**src/rtl/seq_restoring_divider.sv**
```systemverilog
// Multi-cycle unsigned restoring divider: one quotient bit per clock,
// start/done handshake, divide-by-zero reported through dz.
module seq_restoring_divider #(
  parameter int W = 4
) (
  input  logic         clk,
  input  logic         rst_n,
  input  logic         start,
  input  logic [W-1:0] dividend,
  input  logic [W-1:0] divisor,
  output logic         busy,
  output logic         done,
  output logic [W-1:0] quotient,
  output logic [W-1:0] remainder,
  output logic         dz
);

  localparam int CW = $clog2(W + 1);

  typedef enum logic [1:0] {
    S_IDLE = 2'd0,
    S_RUN  = 2'd1,
    S_DONE = 2'd2
  } state_t;

  state_t         state_q, state_d;
  logic [CW-1:0]  cnt_q, cnt_d;
  logic [W-1:0]   r_q, r_d;
  logic [W-1:0]   q_q, q_d;
  logic [W-1:0]   d_q, d_d;
  logic [W-1:0]   quo_q, quo_d;
  logic [W-1:0]   rem_q, rem_d;
  logic           dz_q, dz_d;

  logic           accept;
  logic           div_zero;
  logic           last_step;
  logic [W:0]     shifted;
  logic [W:0]     trial;

  // start is honoured in IDLE and DONE only; while iterating it is ignored
  assign accept    = start && (state_q != S_RUN);
  assign div_zero  = (divisor == '0);
  assign last_step = (state_q == S_RUN) && (cnt_q == CW'(1));

  // shifted keeps the bit pushed out of R, so the trial is exact at W+1 bits
  assign shifted = {r_q, q_q[W-1]};
  assign trial   = shifted - {1'b0, d_q};

  // State register
  always_ff @(posedge clk or negedge rst_n) begin
    if (!rst_n) begin
      state_q <= S_IDLE;
    end else begin
      state_q <= state_d;
    end
  end

  // Next-state logic
  always_comb begin
    state_d = state_q;
    case (state_q)
      S_IDLE: begin
        if (start) state_d = div_zero ? S_DONE : S_RUN;
      end
      S_RUN: begin
        if (last_step) state_d = S_DONE;
      end
      S_DONE: begin
        if (start) state_d = div_zero ? S_DONE : S_RUN;
        else       state_d = S_IDLE;
      end
      default: state_d = S_IDLE;
    endcase
  end

  // Output logic
  always_comb begin
    busy = 1'b0;
    done = 1'b0;
    case (state_q)
      S_RUN:   busy = 1'b1;
      S_DONE:  done = 1'b1;
      default: ;
    endcase
  end

  // Datapath next-state
  always_comb begin
    cnt_d = cnt_q;
    r_d   = r_q;
    q_d   = q_q;
    d_d   = d_q;
    quo_d = quo_q;
    rem_d = rem_q;
    dz_d  = dz_q;
    if (accept) begin
      q_d   = dividend;
      d_d   = divisor;
      r_d   = '0;
      dz_d  = 1'b0;
      cnt_d = CW'(W);
      if (div_zero) begin
        quo_d = '1;
        rem_d = dividend;
        dz_d  = 1'b1;
        cnt_d = '0;
      end
    end else if (state_q == S_RUN) begin
      // negative trial means restore: keep the shifted remainder, quotient bit 0
      r_d   = trial[W] ? shifted[W-1:0] : trial[W-1:0];
      q_d   = {q_q[W-2:0], ~trial[W]};
      cnt_d = cnt_q - CW'(1);
      if (last_step) begin
        quo_d = q_d;
        rem_d = r_d;
      end
    end
  end

  always_ff @(posedge clk or negedge rst_n) begin
    if (!rst_n) begin
      cnt_q <= '0;
      r_q   <= '0;
      q_q   <= '0;
      d_q   <= '0;
      quo_q <= '0;
      rem_q <= '0;
      dz_q  <= 1'b0;
    end else begin
      cnt_q <= cnt_d;
      r_q   <= r_d;
      q_q   <= q_d;
      d_q   <= d_d;
      quo_q <= quo_d;
      rem_q <= rem_d;
      dz_q  <= dz_d;
    end
  end

  assign quotient  = quo_q;
  assign remainder = rem_q;
  assign dz        = dz_q;

endmodule
```
**config.mk**
```make
export PLATFORM = asap7
export DESIGN_NAME = seq_restoring_divider
export DESIGN_NICKNAME = d
export VERILOG_FILES = /design/src/rtl/seq_restoring_divider.sv
export SDC_FILE = /design/constraint.sdc
export NUM_CORES = 1
export LEC_CHECK = 0
export ABC_AREA = 1
export BUFFER_PORTS_ARGS = -buffer_cell BUFx4_ASAP7_75t_R
export CAP_MARGIN = 20
export CORE_MARGIN = 3
export CORE_UTILIZATION = 45
export CORNER = TC
export DETAILED_ROUTE_END_ITERATION = 12
export PLACE_DENSITY = 0.66
export SLEW_MARGIN = 20
export SYNTH_ARGS = -nofsm -noshare
export SYNTH_HDL_FRONTEND = slang
export SYNTH_SLANG_ARGS = --single-unit
export TNS_END_PERCENT = 10
```
**constraint.sdc**
```tcl
# times in ps, capacitances in fF
create_clock -name clk -period 390 [get_ports clk]
set_input_delay 19.5 -clock clk [delete_from_list [all_inputs] [get_ports clk]]
set_output_delay 19.5 -clock clk [all_outputs]
set_load 2 [all_outputs]
```
=== Yosys cells after proc, flatten, opt, wreduce, memory -nomap -nowiden ===
Cells that the tools add are included.

* Add/subtract/negate cells: 2
* $mul: 0
* Bitwise logic cells: 1
* Order comparisons: 0
* Equality and inequality tests: 7
* Shifts and indexed selects: 0
* Reduce and logical (&&, ||, !) cells: 8
* Muxes and demuxes: 24
* Div/mod/pow operators: 0

{| class="wikitable"
|+ Operators with widths
! cell !! count
|-
| two-way mux 4 bit || 13
|-
| two-way mux 3 bit || 3
|-
| two-way mux 2 bit || 4
|-
| one-hot mux 2 bit (3 select lines) || 1
|-
| subtractor 5 x 4 -> 5 bit || 1
|-
| logical NOT 4 bit || 1
|-
| inequality test 2 x 1 -> 1 bit (second input constant) || 2
|-
| inequality test 2 bit (second input constant) || 2
|-
| nonzero test 2 bit || 2
|-
| == test 3 x 1 -> 1 bit (second input constant) || 1
|-
| two-way mux 1 bit || 3
|-
| AND reduction 3 bit || 1
|-
| subtractor 3 x 1 -> 3 bit (second input constant) || 1
|-
| == test 2 x 1 -> 1 bit (second input constant) || 1
|-
| == test 2 bit (second input constant) || 1
|-
| logical AND 1 bit || 2
|-
| logical NOT 2 bit || 1
|-
| AND reduction 2 bit || 1
|-
| inverter 1 bit || 1
|}

* ROM bits: 0
* Word-level logic and storage cells: 50
* Memory bits (writable): 0
* Input bits: 11
* Output and inout port bits: 11
* Memories: 0
* Bits in registers: 26
* Latch bits: 0

=== Logic depth before layout (Yosys ltp) ===
Gate-level depths: netlist of the first run.

* Depth after elaboration: 5
* Mapped depth: 10
* Mapped depth without buffers: 10

=== Worst setup path before layout of the first run ===
OpenSTA, ideal clock, no wires.

* Path kind: register -> register
* Start point: register q_q[3]
* End point: register r_q[0]
* Cell stages (with the launch flop): 11
* Period minus slack after synthesis: 326.3 ps
* Setup time: 24.5 ps
* Setup slack: 63.7 ps
* Buffers on the path: 0
* Arrival: 301.7 ps
* Data required time: 365.5 ps
* Path through: DFFASRHQNx1 > INVx1 > NOR2x1 > FAx1 > NAND2x1 > AND2x2 > OAI21x1 > NAND2x1 > AOI21x1 > NOR2x1 > OAI21x1

* Word-level cells in the longest chain between the ends: 4

{| class="wikitable"
|+ RTL lines
! what !! RTL line !! text
|-
| from (decl) || 29 || <nowiki>logic [W-1:0] q_q, q_d;</nowiki>
|-
| from (signal assigned) || 133 || <nowiki>q_q <= q_d;</nowiki>
|-
| subtractor 5 x 4 -> 5 bit || 48 || <nowiki>assign trial = shifted - {1'b0, d_q};</nowiki>
|-
| two-way mux 4 bit (*) || 111 || <nowiki>r_d = trial[W] ? shifted[W-1:0] : trial[W-1:0];</nowiki>
|-
| two-way mux 4 bit (*) || 109 || <nowiki>end else if (state_q == S_RUN) begin</nowiki>
|-
| two-way mux 4 bit (*) || 97 || <nowiki>if (accept) begin</nowiki>
|-
| to (signal assigned) || 132 || <nowiki>r_q <= r_d;</nowiki>
|-
| to (decl) || 28 || <nowiki>logic [W-1:0] r_q, r_d;</nowiki>
|}

Every way passes the cells marked *; elsewhere a longest branch is shown, timed or not. The select of a mux whose other input is x is not followed.
A chain may end at the register's enable or synchronous reset.

=== Final worst setup path of the first run ===
* Start point: register q_q[3]
* End point: register rem_q[1] (netlist: remainder[1])

* Word-level cells in the longest chain between the ends: 5

{| class="wikitable"
|+ RTL lines
! what !! RTL line !! text
|-
| subtractor 5 x 4 -> 5 bit || 48 ||
|-
| two-way mux 4 bit || 111 ||
|-
| two-way mux 4 bit || 114 || <nowiki>if (last_step) begin</nowiki>
|-
| two-way mux 4 bit || 109 ||
|-
| two-way mux 4 bit || 97 ||
|-
| to (signal assigned) || 136 || <nowiki>rem_q <= rem_d;</nowiki>
|-
| to (decl) || 32 || <nowiki>logic [W-1:0] rem_q, rem_d;</nowiki>
|}

No other way between the ends. The select of a mux whose other input is x is not followed.

==> results of run 1 <==
[layout by cell type, fill, tap and decap left out, drive strengths merged, types with 2 or more instances in the layout]
cell        n
INV        29
NOR2       15
TIEHI      26
AND3        9
AO21        8
AOI22       3
AND2        9
NAND2      14
AO221       3
AOI21      18
OA21        4
OAI22       3
DFFASRHQN  26
FA          2
OR3         2
BUF        32
OAI21       6
[state kept, by name, indices dropped and copies added (netlist names)]
signal / flops
cnt_q: 3
d_q: 4
dz: 1
q_q: 4
quotient: 4
r_q: 4
remainder: 4
state_q: 2
[metal layers]
layer,vias up,part of all wire (%)
M2,864,35
M1,594,-
M3,75,50
M6,0,0
M7,-,0
M4,13,11
M5,0,3.6
[worst paths after layout]
path                       cells past startpoint                        to               startpoint
setup / recovery                              11  remainder[1]$_DFFE_PN0P_       q_q[3]$_DFFE_PN0P_
hold / removal                                 3        d_q[1]$_DFFE_PN0P_               divisor[1]
setup reg to reg                              11  remainder[1]$_DFFE_PN0P_       q_q[3]$_DFFE_PN0P_
hold reg to reg                                1   quotient[2]$_DFFE_PN0P_  quotient[2]$_DFFE_PN0P_
max in group asynchronous                      3        r_q[2]$_DFFE_PN0P_                    rst_n
min in group asynchronous                      3  remainder[3]$_DFFE_PN0P_                    rst_n
[per-stage QoR]
step / instance area, um2 / std cells / worst slack, ps
after floorplan: 23.71 / 185 / 63.73
after global placement: 26.99 / 254 / 78.90
after detailed placement: 26.99 / 254 / 69.64
after CTS: 27.57 / 262 / 66.37
after global routing: 27.64 / 263 / 47.32
final: 27.64 / 263 / 66.34
[worst min-delay path, delay by kind of cell]
kind | cells | cell delay, ps
simple gates | 1 | 17
buf+inv | 1 | 22
compound gates | 1 | 17
[cell families (layout without fill, tap and decap cells)]
family / after synthesis / in the layout
and+or+nand+nor: 50 / 50
DFF: 26 / 26
adders and majority gates: 2 / 2
other: 1 / 26
buffers and inverters: 33 / 61
xor gates and xnor gates: 2 / 2
AOI/OAI and AO/OA: 46 / 46
[power by group]
part	internal, W	switching [W]	total [W]
Combinational	0.000143	0.000181	0.000324
Sequential	0.000132	0.0000400	0.000172
Clock	0.00000809	0.0000222	0.0000303
[area by class of cell]
cell class	count	area, um2
Fill cell	273	19.74
Multi-Input combinational cell	100	10.86
Sequential cell	26	9.856
Timing Repair Buffer	29	2.756
Tap cell	50	1.458
Inverter	29	1.356
Tie cell	26	1.137
Clock buffer	3	0.2187
==> results.py, run 1 <==
metrics = {
    "timing": {
        "hold_ws_ps": 3.244,
        "rsz0062_at_grt": "no",
        "finalCritPeriodShare_pct": 82.99,
        "hold_viol": 0,
        "setup-tns-final_ps": 0,
        "worst_pin_slew_ps": 116.9,
        "drv_slew": 0,
        "skew_ps": 5.274,
        "period_minus_slack_ps": 323.7,
        "fmax_mhz": 3090,
        "setup_viol": 0,
        "maxSlewHeadroom_pct": 63.47,
    },
    "setup_path": {
        "required_ps": 437,
        "cpPeakStageDelay_ps": 79,
        "critPathLaunchType": "flip-flop",
        "rrSetupSlack_ps": 66,
        "crit_slowest_cell": "DFFASRHQNx1",
        "cp_cell_sequence": "INVx1 -> NOR2x1 -> FAx1 -> BUFx3 -> NOR2x1 -> NOR2x1 -> AOI21x1 -> NAND2x1 -> AOI21x1 -> OAI21x1 -> AOI21x1",
        "worstSetupEndpointType": "flip-flop",
        "cp_top_family": "simple AND/OR/NAND/NOR gates",
        "critical_path_buf_inv_count": 2,
        "cp_max_fo": 6,
        "critPathKind": "reg2reg",
        "arrival_ps": 370,
    },
    "synthesis": {
        "synthTopCellsByCount": "INVx1 (27), DFFASRHQNx1 (26), AOI21x1 (18)",
        "synth_most_common_cell": "INVx1",
        "synth_cell_types": 27,
        "syn_inst": 160,
        "yosysTopAreaCellShare_pct": 43.58,
        "yosys.area_share.simple_pct": 21.21,
        "synth-compound-area-share_pct": 23.60,
        "synthTopCellsByArea": "DFFASRHQNx1 (44%), AOI21x1 (9.3%), INVx1 (5.2%), NOR2x1 (5.0%), NAND2x1 (4.6%)",
        "yosysWarnings": 1,
        "syn-cell-area_um2": 22.61,
        "synth_comb_area_leader": "compound AO/OA/AOI/OAI gates",
        "synth_top_cell_by_area": "DFFASRHQNx1",
        "synth_ff_type": "DFFASRHQNx1",
        "synthAdderAreaFrac_pct": 1.805,
        "synth_seq_cells": 26,
        "synth_seq_area_share_pct": 43.58,
        "async_reset_ff_share_pct": 100.0,
        "avgSynthCellArea_um2": 0.1413,
        "synth_xor_area_share_pct": 1.418,
    },
    "pwr": {
        "power.leakage_nw": 17.58,
        "ir_worst_vdd_v": 0.003069,
        "p_per_area_nw_per_um2": 19030,
        "total_power_w": 0.0005262,
    },
    "die": {
        "start_util_pct": 47.72,
        "dieWidth_um": 13.09,
        "core-area_um2": 47.39,
        "design.die.area_um2": 171.3,
        "rows": 25,
        "num_io_pins": 22,
        "die_y_um": 13.09,
    },
    "clock_tree": {
        "cts.sinks": 26,
        "postCtsHoldBufs": 5,
        "cts_setup_buffers": 0,
        "cts_resized": 0,
        "cts_tree": "done",
        "numCtsBuffers": 3,
        "clk_latency_ps": 50,
        "cts-root-buf": "BUFx2",
        "clk_pin_slew_worst_paths_ps": 42,
        "h-tree-depth": 1,
        "cts_buffer_depth": 2,
    },
    "final_layout": {
        "final_layout_size_suffix_gt1_share_pct": 25.35,
        "finalNetCount": 228,
        "fin_util_pct": 58.34,
        "diodes": 0,
        "area_delta_synth_final_pct": 22.24,
    },
    "run": {
        "maxCapViolations": 0,
    },
    "grt": {
        "grt_first_pass_wirelength_um": 748,
        "overflow": 0,
        "grt_pass1_vias": 1481,
        "grtUsagem2_pct": 7.128,
        "grt_max_degree": 27,
        "grt_use_m3_pct": 6.767,
        "grt_use_total_pct": 3.448,
        "grt.busiest_layer": "M2",
        "grtUsagem4_pct": 1.791,
    },
    "place": {
        "place_congestion": 0.4974,
        "dp_hpwl_um": 380.7,
        "port_buffers": 21,
    },
    "detailed_routing": {
        "drcViolationCount": 0,
        "dr_wl_m4_um": 53,
        "first_pass_iters": 4,
        "wl_m3_um": 233,
        "wl_m2_um": 164,
        "drt_iter0_drc": 56,
        "viasPerCell": 5.878,
        "wl_per_cell_um": 1.779,
        "final_antenna_net_count": 0,
        "finalWirelength_um": 468,
        "vias": 1546,
    },
    "hold_path": {
        "hp-class": "in2reg",
    },
    "run_status": {
        "run_status": "finished clean",
    },
}
Power figures use the tool's default switching activity.
==> inputs of run 2 (changes only) <==
==> constraint.sdc (replaced) <==
# times in ps, capacitances in fF
create_clock -name clk -period 310 [get_ports clk]
set_input_delay 15.5 -clock clk [delete_from_list [all_inputs] [get_ports clk]]
set_output_delay 15.5 -clock clk [all_outputs]
set_load 2 [all_outputs]
==> run 2 against run 1 <==
Global-route usage is 0.15 points lower. Setup slack worse by 64 ps. Non-clock buffer count up 5. Clock skew up 0.065 ps. Largest power group unchanged. Wire length shrank 4.5%. Via count is 0.39% lower. Sequential cell count did not move. Critical endpoint is now r_q[1]$_DFFE_PN0P_. Combinational power up 30%.
==> results.py, run 2 (synthesis results as in run 1) <==
metrics = {
    "run_status": {
        "run_status": "finished clean",
    },
    "setup_path": {
        "cp_cell_sequence": "INVx1 -> NOR2x1 -> FAx1 -> BUFx3 -> OAI22x1 -> OAI21x1 -> NAND2x1 -> AOI21x1 -> OAI21x1 -> AOI21x1",
        "rrSetupSlack_ps": 3,
        "crit_slowest_cell": "DFFASRHQNx1",
        "critPathLaunchType": "flip-flop",
        "reg2regPathDepth": 10,
        "required_ps": 341,
        "worstReg2RegStart": "q_q[3]$_DFFE_PN0P_",
        "arrival_ps": 338,
        "rr_endpoint": "r_q[1]$_DFFE_PN0P_",
        "cp-endpoint": "r_q[1]$_DFFE_PN0P_",
        "worstSetupEndpointType": "flip-flop",
        "cpPeakStageDelay_ps": 68,
        "cp_max_fo": 4,
        "critical_path.startpoint": "q_q[3]$_DFFE_PN0P_",
        "critPathKind": "reg2reg",
    },
    "die": {
        "design.die.area_um2": 171.3,
        "start_util_pct": 47.72,
        "num_io_pins": 22,
        "dieWidth_um": 13.09,
        "die_y_um": 13.09,
        "core-area_um2": 47.39,
        "rows": 25,
    },
    "clock_tree": {
        "clk_latency_ps": 50,
        "cts_tree": "done",
        "cts_setup_buffers": 0,
        "numCtsBuffers": 3,
        "h-tree-depth": 1,
        "cts.sinks": 26,
        "cts-root-buf": "BUFx2",
        "cts_buffer_depth": 2,
        "cts_resized": 0,
        "clk_pin_slew_worst_paths_ps": 42,
    },
    "final_layout": {
        "layout_common_cells": "INVx1 (27), DFFASRHQNx1 (26), TIEHIx1 (26)",
        "multi_input_area_um2": 10.92,
        "final_layout_size_suffix_gt1_share_pct": 27.52,
        "final_common_cell": "INVx1",
        "finalNetCount": 233,
        "register_area_um2": 9.856,
        "diodes": 0,
        "area_delta_synth_final_pct": 24.37,
        "fillCellCount": 250,
    },
    "timing": {
        "maxSlewHeadroom_pct": 62.59,
        "rsz0062_at_grt": "yes",
        "setup-tns-final_ps": 0,
        "finalCritPeriodShare_pct": 99.15,
        "hold_viol": 0,
        "period_minus_slack_ps": 307.4,
        "setup_viol": 0,
        "skew_ps": 5.340,
        "drv_slew": 0,
        "fmax_mhz": 3253,
        "worst_pin_slew_ps": 119.7,
        "layout_setup_ws_ps": 2.636,
    },
    "detailed_routing": {
        "first_pass_iters": 2,
        "viasPerCell": 5.746,
        "wl_m2_um": 154,
        "final_antenna_net_count": 0,
        "drcViolationCount": 0,
        "wl_m3_um": 232,
        "vias": 1540,
        "wl_per_cell_um": 1.668,
        "finalWirelength_um": 447,
        "dr_wl_m4_um": 40,
        "drt_iter0_drc": 48,
    },
    "place": {
        "port_buffers": 21,
        "place_congestion": 0.5095,
        "dp_slack_ps": -1.281,
        "dp_hpwl_um": 372.8,
    },
    "pwr": {
        "power.leakage_nw": 18.18,
        "ir_worst_vdd_v": 0.004484,
        "p_per_area_nw_per_um2": 23940,
        "total_power_w": 0.0006733,
    },
    "grt": {
        "grt_max_degree": 27,
        "overflow": 0,
        "grt_first_pass_wirelength_um": 728,
        "grt_use_total_pct": 3.300,
        "grt_pass1_vias": 1492,
    },
    "hold_path": {
        "hp-class": "in2reg",
        "hold_depth": 3,
    },
    "run": {
        "maxCapViolations": 0,
    },
}
-- run 2: repair_timing --
item | 4_1_cts | 5_1_grt
hold buffers | 7 | 0
pin swaps | 1 | 0
endpoints found under the setup margin | 4 | 10
hold endpoints to repair | 31 | 0
-- run 2: worst min-delay path by stage --
| stage | startpoint | to | slack (ps) |
|---|---|---|---|
| final | divisor[2] | d_q[2]$_DFFE_PN0P_ | 5 |
| after global routing | divisor[0] | d_q[0]$_DFFE_PN0P_ | 3 |
| after CTS | divisor[2] | d_q[2]$_DFFE_PN0P_ | 4 |
| after detailed placement | rst_n | cnt_q[2]$_DFFE_PN0P_ | 31 |
| after global placement | rst_n | cnt_q[1]$_DFFE_PN0P_ | 30 |
| after floorplan | rst_n | cnt_q[0]$_DFFE_PN0P_ | -6 |
-- run 2: area by class of cell --
cell class / instances / share of cell area [%]
well taps: 50 / 5.184
inverters: 29 / 4.821
clock buffers: 3 / 0.7776
repair buffers: 34 / 11.30
flip-flops and latches: 26 / 35.04
tie cells: 26 / 4.044
multi-input cells: 100 / 38.83
-- run 2: metal layers --
| metal | vias to the layer above | GRT usage (%) | share of wire (%) |
|---|---|---|---|
| M1 | 604 | - | - |
| M2 | 854 | 6.543 | 34 |
| M3 | 65 | 6.982 | 52 |
| M4 | 17 | 1.461 | 8.9 |
| M5 | 0 | 0.9590 | 4.3 |
| M6 | 0 | 0 | 0 |
| M7 | - | 0 | 0 |
-- run 2: power by group --
part | internal, W | total, W | switching, W
Sequential | 0.000166 | 0.000214 | 0.0000481
Clock | 0.0000102 | 0.0000383 | 0.0000281
Combinational | 0.000191 | 0.000421 | 0.000229
Total | 0.000368 | 0.000673 | 0.000306
-- run 2: critical path: cells and delay by family, from the launching register on --
kind | cells | cell delay (ps)
buf+inv | 2 | 51
fa+ha+maj | 1 | 40
compound gates | 5 | 87
simple gates | 2 | 41
flops | 1 | 68
-- run 2: stage by stage --
step                hold WS, ps  util (%)  instances  area [um2]
floorplan                -5.663         -        185       23.77
global placement          29.96     57.82        258       27.40
detailed placement        30.79     57.82        258       27.40
CTS                       4.398     59.35        268       28.12
global route              2.608     59.35        268       28.12
finish                    4.722     59.35        268       28.12
==> inputs of run 3 (changes only) <==
--- a/config.mk
+++ b/config.mk
@@ -5,7 +5,6 @@
 export SDC_FILE = /design/constraint.sdc
 export NUM_CORES = 1
 export LEC_CHECK = 0
-export ABC_AREA = 1
 export BUFFER_PORTS_ARGS = -buffer_cell BUFx4_ASAP7_75t_R
 export CAP_MARGIN = 20
 export CORE_MARGIN = 3
==> run 3 against run 2 <==
Cell area decreased by 4.4%. Clock skew increased by 0.26 ps. Largest power group unchanged. Combinational power decreased by 13%. Critical path type unchanged. Critical path depth decreased by 2. Core utilization increased by 1.6 points. Sequential share of layout area increased by 1.6 points. Sequential cell count unchanged. Synthesized cell count decreased by 13%. Final cell count decreased by 6.3%. Area after synthesis decreased by 6.9%. Hold slack got worse by 1.9 ps.
==> results.py, run 3 <==
metrics = {
    "run_status": {
        "run_status": "finished clean",
    },
    "final_layout": {
        "diodes": 0,
        "multi_input_area_um2": 9.477,
        "layout_common_cells": "DFFASRHQNx1 (26), TIEHIx1 (26), INVx1 (22)",
        "fillCellCount": 252,
        "final_layout_size_suffix_gt1_share_pct": 38.42,
        "register_area_um2": 9.856,
        "area_delta_synth_final_pct": 27.70,
        "finalNetCount": 217,
    },
    "setup_path": {
        "worstSetupEndpointType": "flip-flop",
        "required_ps": 346,
        "critPathKind": "reg2reg",
        "cp_cell_sequence": "INVx1 -> AND2x2 -> FAx1 -> FAx1 -> XOR2x2 -> AO21x1 -> XNOR2x2 -> OAI22x1",
        "rrSetupSlack_ps": 3,
        "worstReg2RegStart": "d_q[0]$_DFFE_PN0P_",
        "critPathLaunchType": "flip-flop",
        "crit_top_cell": "FAx1",
        "rr_endpoint": "r_q[3]$_DFFE_PN0P_",
        "cp_max_fo": 3,
        "crit_slowest_cell": "DFFASRHQNx1",
        "critical_path.startpoint": "d_q[0]$_DFFE_PN0P_",
        "cpPeakStageDelay_ps": 67,
        "reg2regPathDepth": 8,
        "arrival_ps": 343,
    },
    "synthesis": {
        "synth_most_common_cell": "DFFASRHQNx1",
        "avgSynthCellArea_um2": 0.1504,
        "synth_seq_area_share_pct": 46.81,
        "yosysWarnings": 1,
        "synth_seq_cells": 26,
        "async_reset_ff_share_pct": 100.0,
        "syn_inst": 140,
        "yosysTopAreaCellShare_pct": 46.81,
        "synthTopCellsByCount": "DFFASRHQNx1 (26), INVx1 (22), AO21x1 (15)",
        "synth_top_cell_by_area": "DFFASRHQNx1",
        "synth_ff_type": "DFFASRHQNx1",
        "synth_cell_types": 34,
        "syn-cell-area_um2": 21.05,
        "synthTopCellsByArea": "DFFASRHQNx1 (47%), AO21x1 (6.2%), INVx1 (4.6%), AOI21x1 (4.4%), OA21x2 (3.9%)",
    },
    "timing": {
        "maxSlewHeadroom_pct": 62.91,
        "fmax_mhz": 3254,
        "hold_viol": 0,
        "worst_pin_slew_ps": 118.7,
        "drv_slew": 0,
        "skew_ps": 5.596,
        "finalCritPeriodShare_pct": 99.15,
        "setup_viol": 0,
        "rsz0062_at_grt": "yes",
        "layout_setup_ws_ps": 2.648,
        "period_minus_slack_ps": 307.4,
    },
    "detailed_routing": {
        "first_pass_iters": 2,
        "drcViolationCount": 0,
        "final_antenna_net_count": 0,
        "vias": 1490,
        "drt_iter0_drc": 52,
        "wl_per_cell_um": 1.813,
        "viasPerCell": 5.936,
        "finalWirelength_um": 455,
    },
    "clock_tree": {
        "cts_setup_buffers": 0,
        "h-tree-depth": 1,
        "cts_tree": "done",
        "numCtsBuffers": 3,
        "clk_latency_ps": 51,
        "clk_pin_slew_worst_paths_ps": 44,
        "cts-root-buf": "BUFx2",
        "cts.sinks": 26,
        "cts_buffer_depth": 2,
    },
    "place": {
        "dp_hpwl_um": 353.4,
        "port_buffers": 21,
        "place_congestion": 0.5012,
        "dp_slack_ps": 5.970,
    },
    "pwr": {
        "ir_worst_vdd_v": 0.004219,
        "power.leakage_nw": 17.97,
        "p_per_area_nw_per_um2": 23220,
        "total_power_w": 0.0006242,
    },
    "hold_path": {
        "worstHoldEndpoint": "remainder[0]$_DFFE_PN0P_",
        "hold_depth": 4,
        "hp-class": "in2reg",
        "min_from": "dividend[0]",
    },
    "die": {
        "dieWidth_um": 12.84,
        "start_util_pct": 47.75,
        "rows": 24,
        "design.die.area_um2": 164.9,
        "num_io_pins": 22,
        "core-area_um2": 44.09,
        "die_y_um": 12.84,
    },
    "grt": {
        "grt_pass1_vias": 1461,
        "grt_use_total_pct": 3.403,
        "grt_first_pass_wirelength_um": 726,
        "overflow": 0,
        "grt_max_degree": 27,
    },
    "run": {
        "maxCapViolations": 0,
    },
}
[run 3: worst max-delay path by stage]
| stage | to | slack, ps | cells past startpoint |
|---|---|---|---|
| 3_5_place_dp | r_q[3]$_DFFE_PN0P_ | 6 | 8 |
| 5_1_grt | r_q[3]$_DFFE_PN0P_ | -8 | 8 |
| 2_1_floorplan | r_q[3]$_DFFE_PN0P_ | 15 | 7 |
| 6_report | r_q[3]$_DFFE_PN0P_ | 3 | 8 |
| 4_1_cts | r_q[3]$_DFFE_PN0P_ | 3 | 8 |
| 3_3_place_gp | r_q[3]$_DFFE_PN0P_ | 11 | 8 |
[run 3: logic make-up after synthesis]
logic type      after synthesis  synth area share (%)
other cells                   1                0.2078
xor+xnor                      3                 2.285
compound gates               51                 27.42
simple gates                 28                 12.74
flops                        26                 46.81
fa+ha+maj                     3                 2.562
buf+inv                      28                 7.964
[run 3: worst max-delay path: cells and delay by family, from the launching register on]
family                   cells  cell delay, ps
flip-flops                   1              67
buffers and inverters        1              13
AO/OA/AOI/OAI                2              32
XOR/XNOR                     2              81
AND/OR/NAND/NOR              1              24
adder cells (fa/ha/maj)      2              76
[run 3: cell type report]
class	instances	area share, %
Tie cell	26	4.230
Sequential cell	26	36.66
Clock buffer	4	1.464
Tap cell	48	5.206
Inverter	25	4.664
Timing Repair Buffer	37	12.53
Multi-Input combinational cell	85	35.25
[run 3: metrics by stage]
| stage | instance area [um2] | std cells | setup TNS (ps) | hold slack (ps) | util [%] |
|---|---|---|---|---|---|
| after detailed placement | 25.62 | 235 | 0 | 30.23 | 58.10 |
| after global placement | 25.62 | 235 | 0 | 29.71 | 58.10 |
| final | 26.89 | 251 | 0 | 2.834 | 60.98 |
| after CTS | 26.52 | 246 | 0 | 1.025 | 60.15 |
| after floorplan | 22.15 | 165 | 0 | -5.663 | - |
| after global routing | 26.89 | 251 | -25.90 | 2.619 | 60.98 |
[run 3: repair_timing]
action / in CTS / in global routing
setup endpoints to repair: 0 / 4
endpoints found under the hold margin: 33 / 5
hold buffers: 7 / 5
gates resized for setup: 0 / 0
[run 3: power by group]
part / total, W / switching, W / leakage, nW / internal (W)
Clock: 0.0000503 / 0.0000294 / 0.443 / 0.0000209
Sequential: 0.000208 / 0.0000435 / 4.62 / 0.000165
Combinational: 0.000365 / 0.000179 / 12.9 / 0.000187
Total: 0.000624 / 0.000251 / 18.0 / 0.000373
[run 3: metal layers]
metal	global-route usage, %	up-vias	wire, um
M3	6.892	72	227
M5	1.271	0	23
M4	1.154	18	43
M1	-	569	-
M6	0	0	0
M7	0	-	0
M2	7.147	831	160
